<file path="src/rtl/button_debounce_select.sv">
// -----------------------------------------------------------------------------
// button_debounce_select
//
// Qualifies a raw push-button against the divided debounce tick and produces
// clean one-cycle press / release / long-press strobes, a debounced level, and
// the mode-selection counter advanced by qualified presses. Nothing downstream
// should ever see a raw button edge.
//
// Parameters:
//   ACTIVE_LOW    1 = button_in low means pressed, 0 = high means pressed
//   STABLE_TICKS  consecutive agreeing tick samples to accept a change (2..31)
//   LONG_TICKS    held tick samples after qualification for long press (1..65535)
//   NUM_STATES    modulus of the mode counter (2..8)
//
// Ports:
//   clk               system clock
//   rst_n             asynchronous active-low reset
//   button_in         raw asynchronous button pin
//   debounce_tick     divider square wave, same clock domain; rising edge = sample
//   button_level      debounced pressed level
//   press_pulse       one-clk strobe when a press is qualified
//   release_pulse     one-clk strobe when a release is qualified
//   long_press_pulse  one-clk strobe, at most once per press
//   state             mode counter, 0..NUM_STATES-1
// -----------------------------------------------------------------------------
module button_debounce_select #(
    parameter int unsigned ACTIVE_LOW   = 1,
    parameter int unsigned STABLE_TICKS = 4,
    parameter int unsigned LONG_TICKS   = 10000,
    parameter int unsigned NUM_STATES   = 5
) (
    input  logic       clk,
    input  logic       rst_n,
    input  logic       button_in,
    input  logic       debounce_tick,
    output logic       button_level,
    output logic       press_pulse,
    output logic       release_pulse,
    output logic       long_press_pulse,
    output logic [2:0] state
);

    // Pin level that corresponds to "not pressed"; the synchronizer resets here
    // so reset release never looks like a press edge.
    localparam logic        RELEASED_LVL = (ACTIVE_LOW != 0) ? 1'b1 : 1'b0;
    localparam logic [5:0]  STABLE_C     = 6'(STABLE_TICKS);
    localparam logic [16:0] LONG_C       = 17'(LONG_TICKS);
    localparam logic [2:0]  LAST_STATE   = 3'(NUM_STATES - 1);

    typedef enum logic [1:0] {
        IDLE        = 2'd0,
        PRESS_CHK   = 2'd1,
        HELD        = 2'd2,
        RELEASE_CHK = 2'd3
    } fsm_t;

    logic        sync1_r;
    logic        sync2_r;
    logic        tick_d_r;
    fsm_t        fsm_r;
    logic [4:0]  cnt_r;
    logic [15:0] hold_r;

    logic        pressed_s;
    logic        tick_en_s;
    logic [5:0]  cnt_inc_s;
    logic [16:0] hold_inc_s;
    logic [2:0]  state_next_s;

    // Two-flop synchronizer on the raw pin, parked at the released level.
    always_ff @(posedge clk or negedge rst_n) begin
        if (!rst_n) begin
            sync1_r <= RELEASED_LVL;
            sync2_r <= RELEASED_LVL;
        end else begin
            sync1_r <= button_in;
            sync2_r <= sync1_r;
        end
    end

    // Delayed tick; reset high so a tick already high at reset release is not
    // taken as a fresh sample point.
    always_ff @(posedge clk or negedge rst_n) begin
        if (!rst_n) begin
            tick_d_r <= 1'b1;
        end else begin
            tick_d_r <= debounce_tick;
        end
    end

    // Sample-point detect, pressed decode, widened increments and the wrap of
    // the mode counter (out-of-range values also land on 0).
    always_comb begin
        tick_en_s    = debounce_tick & ~tick_d_r;
        pressed_s    = sync2_r ^ RELEASED_LVL;
        cnt_inc_s    = {1'b0, cnt_r} + 6'd1;
        hold_inc_s   = {1'b0, hold_r} + 17'd1;
        if (state >= LAST_STATE) begin
            state_next_s = 3'd0;
        end else begin
            state_next_s = state + 3'd1;
        end
    end

    // Qualification FSM with its counters, registered strobes, level and mode
    // counter. Everything except the strobe clearing advances only on tick_en_s.
    always_ff @(posedge clk or negedge rst_n) begin
        if (!rst_n) begin
            fsm_r            <= IDLE;
            cnt_r            <= 5'd0;
            hold_r           <= 16'd0;
            button_level     <= 1'b0;
            press_pulse      <= 1'b0;
            release_pulse    <= 1'b0;
            long_press_pulse <= 1'b0;
            state            <= 3'd0;
        end else begin
            press_pulse      <= 1'b0;
            release_pulse    <= 1'b0;
            long_press_pulse <= 1'b0;
            if (tick_en_s) begin
                case (fsm_r)
                    IDLE: begin
                        if (pressed_s) begin
                            fsm_r <= PRESS_CHK;
                            cnt_r <= 5'd1;
                        end else begin
                            cnt_r <= 5'd0;
                        end
                    end
                    PRESS_CHK: begin
                        if (pressed_s) begin
                            if (cnt_inc_s == STABLE_C) begin
                                fsm_r        <= HELD;
                                cnt_r        <= 5'd0;
                                hold_r       <= 16'd0;
                                button_level <= 1'b1;
                                press_pulse  <= 1'b1;
                                state        <= state_next_s;
                            end else begin
                                cnt_r <= cnt_inc_s[4:0];
                            end
                        end else begin
                            fsm_r <= IDLE;
                            cnt_r <= 5'd0;
                        end
                    end
                    HELD: begin
                        if (!pressed_s) begin
                            fsm_r <= RELEASE_CHK;
                            cnt_r <= 5'd1;
                        end else if (hold_inc_s <= LONG_C) begin
                            // Saturates at LONG_C, so the strobe fires once.
                            hold_r <= hold_inc_s[15:0];
                            if (hold_inc_s == LONG_C) begin
                                long_press_pulse <= 1'b1;
                                state            <= 3'd0;
                            end else begin
                                long_press_pulse <= 1'b0;
                            end
                        end else begin
                            hold_r <= hold_r;
                        end
                    end
                    RELEASE_CHK: begin
                        if (!pressed_s) begin
                            if (cnt_inc_s == STABLE_C) begin
                                fsm_r         <= IDLE;
                                cnt_r         <= 5'd0;
                                button_level  <= 1'b0;
                                release_pulse <= 1'b1;
                            end else begin
                                cnt_r <= cnt_inc_s[4:0];
                            end
                        end else begin
                            // Short release glitch: back to HELD, hold_r kept so
                            // long-press timing is not restarted.
                            fsm_r <= HELD;
                            cnt_r <= 5'd0;
                        end
                    end
                    default: begin
                        fsm_r        <= IDLE;
                        cnt_r        <= 5'd0;
                        hold_r       <= 16'd0;
                        button_level <= 1'b0;
                    end
                endcase
            end else begin
                fsm_r <= fsm_r;
            end
        end
    end

endmodule

</file>
<file path="config.mk">
export PLATFORM = asap7
export DESIGN_NAME = button_debounce_select
export DESIGN_NICKNAME = d
export VERILOG_FILES = /design/src/rtl/button_debounce_select.sv
export SDC_FILE = /design/constraint.sdc
export NUM_CORES = 1
export LEC_CHECK = 0
export ABC_AREA = 1
export ABC_CLOCK_PERIOD_IN_PS = 370
export BUFFER_PORTS_ARGS = -buffer_cell BUFx2_ASAP7_75t_R
export CAP_MARGIN = 0
export CORE_UTILIZATION = 34
export CORNER = BC
export CTS_CLUSTER_DIAMETER = 25
export CTS_CLUSTER_SIZE = 28
export DETAILED_ROUTE_END_ITERATION = 7
export PLACE_DENSITY = 0.58
export SLEW_MARGIN = 20
export SYNTH_ARGS = -nofsm -noshare
export SYNTH_HDL_FRONTEND = slang
export SYNTH_SLANG_ARGS = --single-unit
</file>
<file path="constraint.sdc">
# times in ps, capacitances in fF
create_clock -name clk -period 370 [get_ports clk]
set_input_delay 55.5 -clock clk [delete_from_list [all_inputs] [get_ports clk]]
set_output_delay 55.5 -clock clk [all_outputs]
set_load 1 [all_outputs]
</file>
==> out/metrics.sh, run 1 <==
RESULT_OF_THE_RUN='complete, no violations'
POST-SYNTH-TOP-AREA-FRACTION_PCT=34.7
COMBINED_AREA_OF_ALL_SYNTHESIZED_CELLS_SQ_UM=36.0
DIODES=0
SYNTH_XOR_AREA_SHARE_PCT=4.49
FINISH.NET_COUNT=327
YOSYS_REGISTER_BITS=33
CTS_TREE='done'
TIMING.MAX_CAP.VIOLATIONS=0
SYNTH_WARNINGS=1
LARGEST_CLOCK_SKEW_IN_THE_FINAL_DESIGN_PS=4.35
WORSTHOLDPATHTYPE='in -> reg'
POST_LAYOUT_NONFILLER_INSTANCES=397
INITIAL_CORE_UTIL_PCT=35.2
CTS_SETUP_BUFFERS=0
CHIPWIDTH_UM=12.3
WORST_HOLD_PATH_STARTPOINT='button_in'
PATH_CLASS='reg -> reg'
PLACED_CELLS=390
LARGEST_FAMILY_OF_LOGIC_CELLS_BY_SYNTHESIZED_AREA='simple AND/OR/NAND/NOR gates'
FINAL_HOLD_VIOL_COUNT=0
POWER_DENSITY_nW_PER_UM2=11000
PATH_MAX_FANOUT=14
SYNTH_ADDER_AREA_SHARE_PCT=0
DRT_FIRST_PASS_ITERS=2
SYNTH-SIMPLE-AREA-SHARE_PCT=41.4
WORST_EP_ARRIVAL_TIME_PS=331
WORSTMARGINPINSLEW_PS=116
SYNTH_CELL_TYPES=35
FIRST_ITER_VIOLATIONS=34
PLACE.DETAILED.HPWL_UM=426
TOP_CELL_TYPE_BY_TOTAL_AREA_AFTER_SYNTHESIS='DFFASRHQNx1_ASAP7_75t_R'
CLOCK-SINKS=33
CORE_SQ_UM=102
CTS_HTREE_LEVELS=2
GRT_START_MAX_NET_PINS=34
FINAL.SETUP.TNS_PS=0
ROWS=37
R2R.WORST_PATH.CELLS=12
ROUTE.VIAS.TOTAL=2226
FINAL-MAX-SLEW-VIOLATION-COUNT=0
SLEW_HEADROOM_PCT=63.9
VDD_IR_DROP_MAX_mV=4.43
CLOCK_BUFFER_COUNT_FROM_CTS=5
CTS-ROOT-BUF='BUFx2_ASAP7_75t_R'
TOTAL_LEAKAGE_POWER_nW=20.3
CLK_LATENCY_PS=39
SEQ_AREA_FRAC_SYNTH_PCT=34.7
HOLD_PATH_DEPTH=1
TIMING.FINAL.CRIT_SHARE_PCT=82.9
REGTOREGSETUPSLACK_PS=63
POSTCTSHOLDBUFS=0
DRCVIOLATIONCOUNT=0
R2R-END='hold_r[3]$_DFFE_PN0P_'
SYNTH_CELLS=277
DRT-VIAS-PER-INSTANCE=5.61
UNREPAIRED_SETUP_ENDPOINTS_AFTER_GLOBAL_ROUTING='no'
ROUTED_WIRELENGTH_UM=563
DETAIL_ROUTE.WL_PER_CELL_UM=1.42
CELL_TYPES_WITH_THE_LARGEST_AREA_SHARE_AFTER_SYNTHESIS='DFFASRHQNx1_ASAP7_75t_R (35%), NAND2x1_ASAP7_75t_R (11%), NAND2x2_ASAP7_75t_R (8.9%), NOR2x1_ASAP7_75t_R (7.0%), INVx1_ASAP7_75t_R (5.9%)'
POST-ROUTE-UTIL_PCT=39.5
WORST_SETUP_HOLD_PATH_CLK_SLEW_PS=24
DIE_Y_UM=12.3
MAXIMUM_CLOCK_FREQUENCY_MHz=3260
GRT_USE_TOTAL_PCT=4.99
POST_CTS.RESIZED_INSTANCES=0
CP.REQUIRED_PS=394
SYNTH_COMPOUND_AREA_SHARE_PCT=10.9
WORST_HOLD_PATH.ENDPOINT='sync1_r$_DFF_PN1_'
TOTAL_POWER_mW=0.446
IO-PIN-COUNT=11
FLOORPLAN.DIE_AREA_SQ_UM=151
TIMING.FINAL.SETUP_VIOLATIONS=0
TIMING.CRITICAL_PATH.TO_TYPE='flip-flop'
DRIVE_GT1_SHARE_PCT=23.8
CLK_PATH_BUF_DEPTH=2
GRT_PASS1_VIAS=2199
PLACE.GP.CONGESTION=0.520
IO_BUFFERS=10
FINALWORSTPATHREQUIREDPERIOD_PS=307
SYNTHESIS.AREA_PER_INSTANCE_SQ_UM=0.130
AREA.GROWTH.SYNTH_TO_FINAL_PCT=12.3
GR-TOTAL-OVERFLOW=0
WORSTREG2REGSTART='hold_r[0]$_DFFE_PN0P_'
FILLCELLCOUNT=564
FINAL_ANTENNA_NET_COUNT=0
GRT_PASS1_WL_UM=983
CRITICAL_PATH_LAUNCH_POINT_TYPE='flip-flop'
[routing by layer]
metal / global-route usage, % / vias up / wire [um]
M3: 10.1 / 39 / 279
M4: 1.22 / 10 / 20
M1: - / 911 / -
M2: 11.3 / 1266 / 247
M6: 0 / 0 / 0
M7: 0 / - / 0
M5: 1.65 / 0 / 15
[flip-flops by register name, summed over array words and instances (netlist names)]
signal	flops
button_level	1
cnt_r	5
fsm_r	2
hold_r	16
long_press_pulse	1
press_pulse	1
release_pulse	1
state	3
sync1_r	1
sync2_r	1
tick_d_r	1
[per-stage QoR]
step | setup slack [ps] | instance area (sq um) | hold slack, ps
floorplan | 93.5 | 37.4 | 29.7
global placement | 72.6 | 39.8 | 31.3
detailed placement | 68.7 | 39.8 | 31.6
CTS | 63.4 | 40.5 | 11.6
global route | 51.5 | 40.5 | 10.6
finish | 63.1 | 40.5 | 13.3
[cell usage in the layout, fill, tap and decap left out, types with 4 or more instances in the layout]
master                    n
INVx1_ASAP7_75t_R        49
NAND2x1_ASAP7_75t_R      44
DFFASRHQNx1_ASAP7_75t_R  33
TIEHIx1_ASAP7_75t_R      33
NOR2x1_ASAP7_75t_R       29
NAND2x2_ASAP7_75t_R      22
BUFx2_ASAP7_75t_R        15
AND3x1_ASAP7_75t_R       12
OAI21x1_ASAP7_75t_R      12
AND2x2_ASAP7_75t_R       10
AO21x1_ASAP7_75t_R        9
XOR2x2_ASAP7_75t_R        8
NAND3x1_ASAP7_75t_R       8
AOI21x1_ASAP7_75t_R       6
NOR2x2_ASAP7_75t_R        4
OA21x2_ASAP7_75t_R        4
[cells in the mapped netlist]
cell,number
INVx1_ASAP7_75t_R,49
NAND2x1_ASAP7_75t_R,44
DFFASRHQNx1_ASAP7_75t_R,33
NOR2x1_ASAP7_75t_R,29
NAND2x2_ASAP7_75t_R,22
AND3x1_ASAP7_75t_R,12
OAI21x1_ASAP7_75t_R,12
AND2x2_ASAP7_75t_R,10
AO21x1_ASAP7_75t_R,9
NAND3x1_ASAP7_75t_R,8
XOR2x2_ASAP7_75t_R,8
AOI21x1_ASAP7_75t_R,6
NOR2x2_ASAP7_75t_R,4
OA21x2_ASAP7_75t_R,4
OA211x2_ASAP7_75t_R,3
AND4x1_ASAP7_75t_R,2
INVx2_ASAP7_75t_R,2
OR4x1_ASAP7_75t_R,2
OR5x1_ASAP7_75t_R,2
AND3x4_ASAP7_75t_R,1
AND5x1_ASAP7_75t_R,1
AO22x1_ASAP7_75t_R,1
AOI22x1_ASAP7_75t_R,1
BUFx12f_ASAP7_75t_R,1
BUFx2_ASAP7_75t_R,1
BUFx3_ASAP7_75t_R,1
BUFx4f_ASAP7_75t_R,1
BUFx6f_ASAP7_75t_R,1
INVx4_ASAP7_75t_R,1
NAND3x2_ASAP7_75t_R,1
NOR3x1_ASAP7_75t_R,1
OR4x2_ASAP7_75t_R,1
TIEHIx1_ASAP7_75t_R,1
XNOR2x2_ASAP7_75t_R,1
XOR2x1_ASAP7_75t_R,1
[cells by family after synthesis]
kind of cell,Yosys count
and+or+nand+nor,140
buffers and inverters,57
AOI/OAI and AO/OA,36
DFF,33
xor gates and xnor gates,10
other,1
[worst max-delay path, stage by stage (launching register included)]
cell and delay (ps):
DFFASRHQNx1_ASAP7_75t_R 57, NOR2x2_ASAP7_75t_R 24, NAND2x2_ASAP7_75t_R 21, NOR2x2_ASAP7_75t_R 22
NAND2x2_ASAP7_75t_R 22, NOR2x1_ASAP7_75t_R 13, INVx2_ASAP7_75t_R 10, AOI22x1_ASAP7_75t_R 16
OAI21x1_ASAP7_75t_R 10, AOI21x1_ASAP7_75t_R 9, OAI21x1_ASAP7_75t_R 52, NAND2x1_ASAP7_75t_R 21
NAND2x2_ASAP7_75t_R 11
[worst max path at each step]
stage                          start                     to  slack [ps]  depth (start not counted)
6_report       hold_r[0]$_DFFE_PN0P_  hold_r[3]$_DFFE_PN0P_          63                         12
2_1_floorplan  hold_r[0]$_DFFE_PN0P_  hold_r[1]$_DFFE_PN0P_          94                         12
5_1_grt        hold_r[0]$_DFFE_PN0P_  hold_r[6]$_DFFE_PN0P_          51                         12
3_5_place_dp   hold_r[0]$_DFFE_PN0P_  hold_r[3]$_DFFE_PN0P_          69                         12
3_3_place_gp   hold_r[0]$_DFFE_PN0P_  hold_r[6]$_DFFE_PN0P_          73                         12
4_1_cts        hold_r[0]$_DFFE_PN0P_  hold_r[3]$_DFFE_PN0P_          63                         12
[layout make-up]
class | instances | area, sq um | share of cell area (%)
tap | 74 | 2.16 | 5.33
clock buffer | 6 | 0.598 | 1.48
sequential | 33 | 12.5 | 30.9
multi-input combinational | 186 | 20.5 | 50.5
tie | 33 | 1.44 | 3.56
inverter | 52 | 2.35 | 5.80
timing repair buffer | 12 | 0.904 | 2.23
clock inverter | 1 | 0.0729 | 0.180
[power by group]
| part | internal (mW) | total (mW) | switching, mW | leakage [nW] |
|---|---|---|---|---|
| clock network | 0.0380 | 0.0861 | 0.0481 | 0.495 |
| logic | 0.0824 | 0.203 | 0.121 | 16.4 |
| registers | 0.126 | 0.156 | 0.0304 | 3.47 |
Power figures use the tool's default switching activity.
==> inputs of run 2 (changes only) <==
- ABC_AREA: 1 -> 0
- ABC_CLOCK_PERIOD_IN_PS: 370 -> 300
- PLACE_DENSITY: 0.58 -> 0.59
- clock period: 370 -> 300 ps (I/O delays scaled with it)
==> run 2 against run 1 <==
Sequential share of layout area is 7.3 points higher. Critical path depth fell by 5. Core utilization is 0.55 points higher.
==> out/metrics.sh, run 2 <==
RESULT_OF_THE_RUN='complete, no violations'
SYNTH_CELL_TYPES=32  # -8.6%
YOSYS_REGISTER_BITS=33  # unchanged
SYNTH.TOP_CELLS.BY_COUNT='DFFASRHQNx1_ASAP7_75t_R (33), INVx1_ASAP7_75t_R (23), NAND2x1_ASAP7_75t_R (19), AO21x1_ASAP7_75t_R (18), OA21x2_ASAP7_75t_R (17)'
PLACE_WORST_SETUP_SLACK_PS=56.2  # -12.5 ps
POST_LAYOUT_NONFILLER_INSTANCES=317  # -20%
TIMING.FINAL.CRIT_SHARE_PCT=82.7  # -0.22 points
DIE_Y_UM=11.2  # -8.5%
VDD_IR_DROP_MAX_mV=4.07  # -8.2%
SYNTH_WARNINGS=1  # unchanged
DETAIL_ROUTE.WL_PER_CELL_UM=1.64  # +15%
REG.LARGEST.LIST='hold_r x16, cnt_r x5, state x3'
IO_BUFFERS=10  # unchanged
GR-TOTAL-OVERFLOW=0  # unchanged
CLK_LATENCY_PS=40  # about the same
DRIVE_GT1_SHARE_PCT=20.7  # -3.1 points
TOP_CELL_TYPE_BY_TOTAL_AREA_AFTER_SYNTHESIS='DFFASRHQNx1_ASAP7_75t_R'
SYNTH_CELLS=212  # -23%
LARGEST-REGISTER='hold_r'
POST-ROUTE-UTIL_PCT=40.1  # +0.55 points
GRT_USE_TOTAL_PCT=5.35  # +0.35 points
FINAL-MAX-SLEW-VIOLATION-COUNT=0  # unchanged
FINAL_HOLD_VIOL_COUNT=0  # unchanged
FINALHOLDWORSTSLACK_PS=3.92  # -9.42 ps
YS_ASYNC_SR_FRACTION_PCT=100  # unchanged
AREA.GROWTH.SYNTH_TO_FINAL_PCT=12.7
TIMING.FINAL.SETUP_VIOLATIONS=0  # unchanged
CRIT_PATH_CELL_TRACE='OR4x1 > BUFx3 > OA21x2 > OR5x1 > OA21x2 > NOR2x1 > AO32x1'
PLACED_AREA_SQ_UM=32.1  # -19%
LARGEST_CLOCK_SKEW_IN_THE_FINAL_DESIGN_PS=4.71  # +0.360 ps
FINAL.SETUP.TNS_PS=0  # unchanged
CP.REQUIRED_PS=327  # -68 ps
CRITICAL_PATH_LAUNCH_POINT_TYPE='flip-flop'
CLOCK_BUFFER_COUNT_FROM_CTS=5  # unchanged
POWER_DENSITY_nW_PER_UM2=21500  # +96%
ROUTE.VIAS.TOTAL=2020  # -9.3%
FLOORPLAN.DIE_AREA_SQ_UM=126  # -16%
SEQ_AREA_FRAC_SYNTH_PCT=43.0  # +8.3 points
MAXIMUM_CLOCK_FREQUENCY_MHz=4030  # +24%
YOSYS_MOST_USED_DFF='DFFASRHQNx1_ASAP7_75t_R'
POST_CTS.RESIZED_INSTANCES=0  # unchanged
TOTAL_POWER_mW=0.705  # +58%
TOTAL_LEAKAGE_POWER_nW=14.7  # -28%
POST-SYNTH-TOP-COUNT-CELL='DFFASRHQNx1_ASAP7_75t_R'
GRT_PASS1_WL_UM=863  # -12%
GRT_PASS1_VIAS=1834  # -17%
WORST_SETUP_HOLD_PATH_CLK_SLEW_PS=26  # +2 ps
DRCVIOLATIONCOUNT=0  # unchanged
CRIT_PATH_MAX_INCR_DELAY_PS=65  # +8 ps
GRT_START_MAX_NET_PINS=34  # unchanged
TIMING.CRITICAL_PATH.TO_TYPE='flip-flop'
WORST_PATH_MAX_DELAY_CELL='DFFASRHQNx1_ASAP7_75t_R'
SYNTHESIS.AREA_PER_INSTANCE_SQ_UM=0.137  # +5.4%
CORE_SQ_UM=81.8  # -20%
MOST_FREQUENT_CELLS_IN_THE_LAYOUT='DFFASRHQNx1_ASAP7_75t_R (33), TIEHIx1_ASAP7_75t_R (33), INVx1_ASAP7_75t_R (23)'
PLACE.GP.CONGESTION=0.514  # -1.0%
POSTCTSHOLDBUFS=0  # unchanged
TIMING.MAX_CAP.VIOLATIONS=0  # unchanged
IO-PIN-COUNT=11  # unchanged
WORSTMARGINPINSLEW_PS=110  # -5.28 ps
CHIPWIDTH_UM=11.2  # -8.5%
FIRST_ITER_VIOLATIONS=48  # +41%
PLACED_CELLS=308  # -21%
INITIAL_CORE_UTIL_PCT=35.5  # +0.38 points
DRT-VIAS-PER-INSTANCE=6.37  # +14%
CLOCK-SINKS=33  # unchanged
CRIT_TOP_CELL='OA21x2_ASAP7_75t_R'
FINISH.NET_COUNT=254  # -22%
CTS_HTREE_LEVELS=2  # unchanged
WORST_EP_ARRIVAL_TIME_PS=275  # -56 ps
CTS_TREE='done'
ROWS=33  # -11%
UNREPAIRED_SETUP_ENDPOINTS_AFTER_GLOBAL_ROUTING='no'
CELL_TYPES_WITH_THE_LARGEST_AREA_SHARE_AFTER_SYNTHESIS='DFFASRHQNx1_ASAP7_75t_R (43%), OA21x2_ASAP7_75t_R (6.0%), NAND2x1_ASAP7_75t_R (5.7%), AO21x1_ASAP7_75t_R (5.4%), OR3x1_ASAP7_75t_R (3.9%)'
LARGEST_REGISTER_FF_COUNT=16  # unchanged
ROUTED_WIRELENGTH_UM=519  # -7.8%
CLK_PATH_BUF_DEPTH=2  # unchanged
DIODES=0  # unchanged
FINALWORSTPATHREQUIREDPERIOD_PS=248  # -58.7 ps
COMBINED_AREA_OF_ALL_SYNTHESIZED_CELLS_SQ_UM=29.1  # -19%
CTS-ROOT-BUF='BUFx2_ASAP7_75t_R'
PATH_CLASS='reg -> reg'
CTS_SETUP_BUFFERS=0  # unchanged
LAYOUT_SETUP_WS_PS=51.8  # -11.3 ps
PLACE.DETAILED.HPWL_UM=364  # -15%
FINAL_ANTENNA_NET_COUNT=0  # unchanged
WORSTHOLDPATHTYPE='in -> reg'
PATH_MAX_FANOUT=10  # -4
POST-ROUTE-CELL-AREA_SQ_UM=32.8  # -19%
POST-SYNTH-TOP-AREA-FRACTION_PCT=43.0  # +8.3 points
SLEW_HEADROOM_PCT=65.5  # +1.7 points
DRT_FIRST_PASS_ITERS=3  # +1
## run 2: changes by cell type in the layout (fill, tap and decap cells not counted), moves of 13 or more
cell	change
INVx1_ASAP7_75t_R	-26
NAND2x2_ASAP7_75t_R	-22
OR3x1_ASAP7_75t_R	+13
NOR2x1_ASAP7_75t_R	-19
OA21x2_ASAP7_75t_R	+13
NAND2x1_ASAP7_75t_R	-25
## run 2: per-layer routing
| layer | up-vias | GRT usage, % | wire [um] |
|---|---|---|---|
| M1 | 776 | - | - |
| M2 | 1154 | 12.8 | 232 |
| M3 | 81 | 10.2 | 243 |
| M4 | 9 | 1.48 | 31 |
| M5 | 0 | 1.74 | 11 |
| M6 | 0 | 0 | 0 |
| M7 | - | 0 | 0 |
## run 2: layout make-up
type	instances	area [sq um]
clock buffers	5	0.365
clock inverters	3	0.262
fillers	426	49.0
inverters	23	1.01
multi-input cells	140	14.2
flip-flops and latches	33	12.5
well taps	66	1.92
tie cells	33	1.44
repair buffers	14	1.06
## run 2: power by group
| part | internal, mW | total (mW) | switching, mW | leakage [nW] |
|---|---|---|---|---|
| Combinational | 0.144 | 0.318 | 0.174 | 10.7 |
| Clock | 0.0295 | 0.0960 | 0.0665 | 0.413 |
| Sequential | 0.213 | 0.292 | 0.0784 | 3.65 |
| Total | 0.386 | 0.705 | 0.319 | 14.7 |
## run 2: cells by family after synthesis
group           share of synthesized area [%]
compound gates                           22.4
buf+inv                                  8.02
xor+xnor                                 1.10
other cells                             0.150
flops                                    43.0
simple gates                             25.3
## run 2: worst max-delay path, delay by kind of cell, from the launching register on
kind | cells | cell delay (ps)
AOI/OAI and AO/OA | 3 | 64
buffers and inverters | 1 | 23
DFF | 1 | 65
and+or+nand+nor | 3 | 82
## run 2: final timing paths
path / slack [ps] / from / end / cells after the start
worst min register to register: 31 / sync1_r$_DFF_PN1_ / sync2_r$_DFF_PN1_ / 1
worst max register to register: 52 / hold_r[0]$_DFFE_PN0P_ / state[1]$_DFFE_PN0P_ / 7
worst max-delay path: 52 / hold_r[0]$_DFFE_PN0P_ / state[1]$_DFFE_PN0P_ / 7
max in group asynchronous: 234 / rst_n / sync1_r$_DFF_PN1_ / 1
min in group asynchronous: 22 / rst_n / cnt_r[1]$_DFFE_PN0P_ / 1
worst min-delay path: 4 / debounce_tick / tick_d_r$_DFF_PN1_ / 1
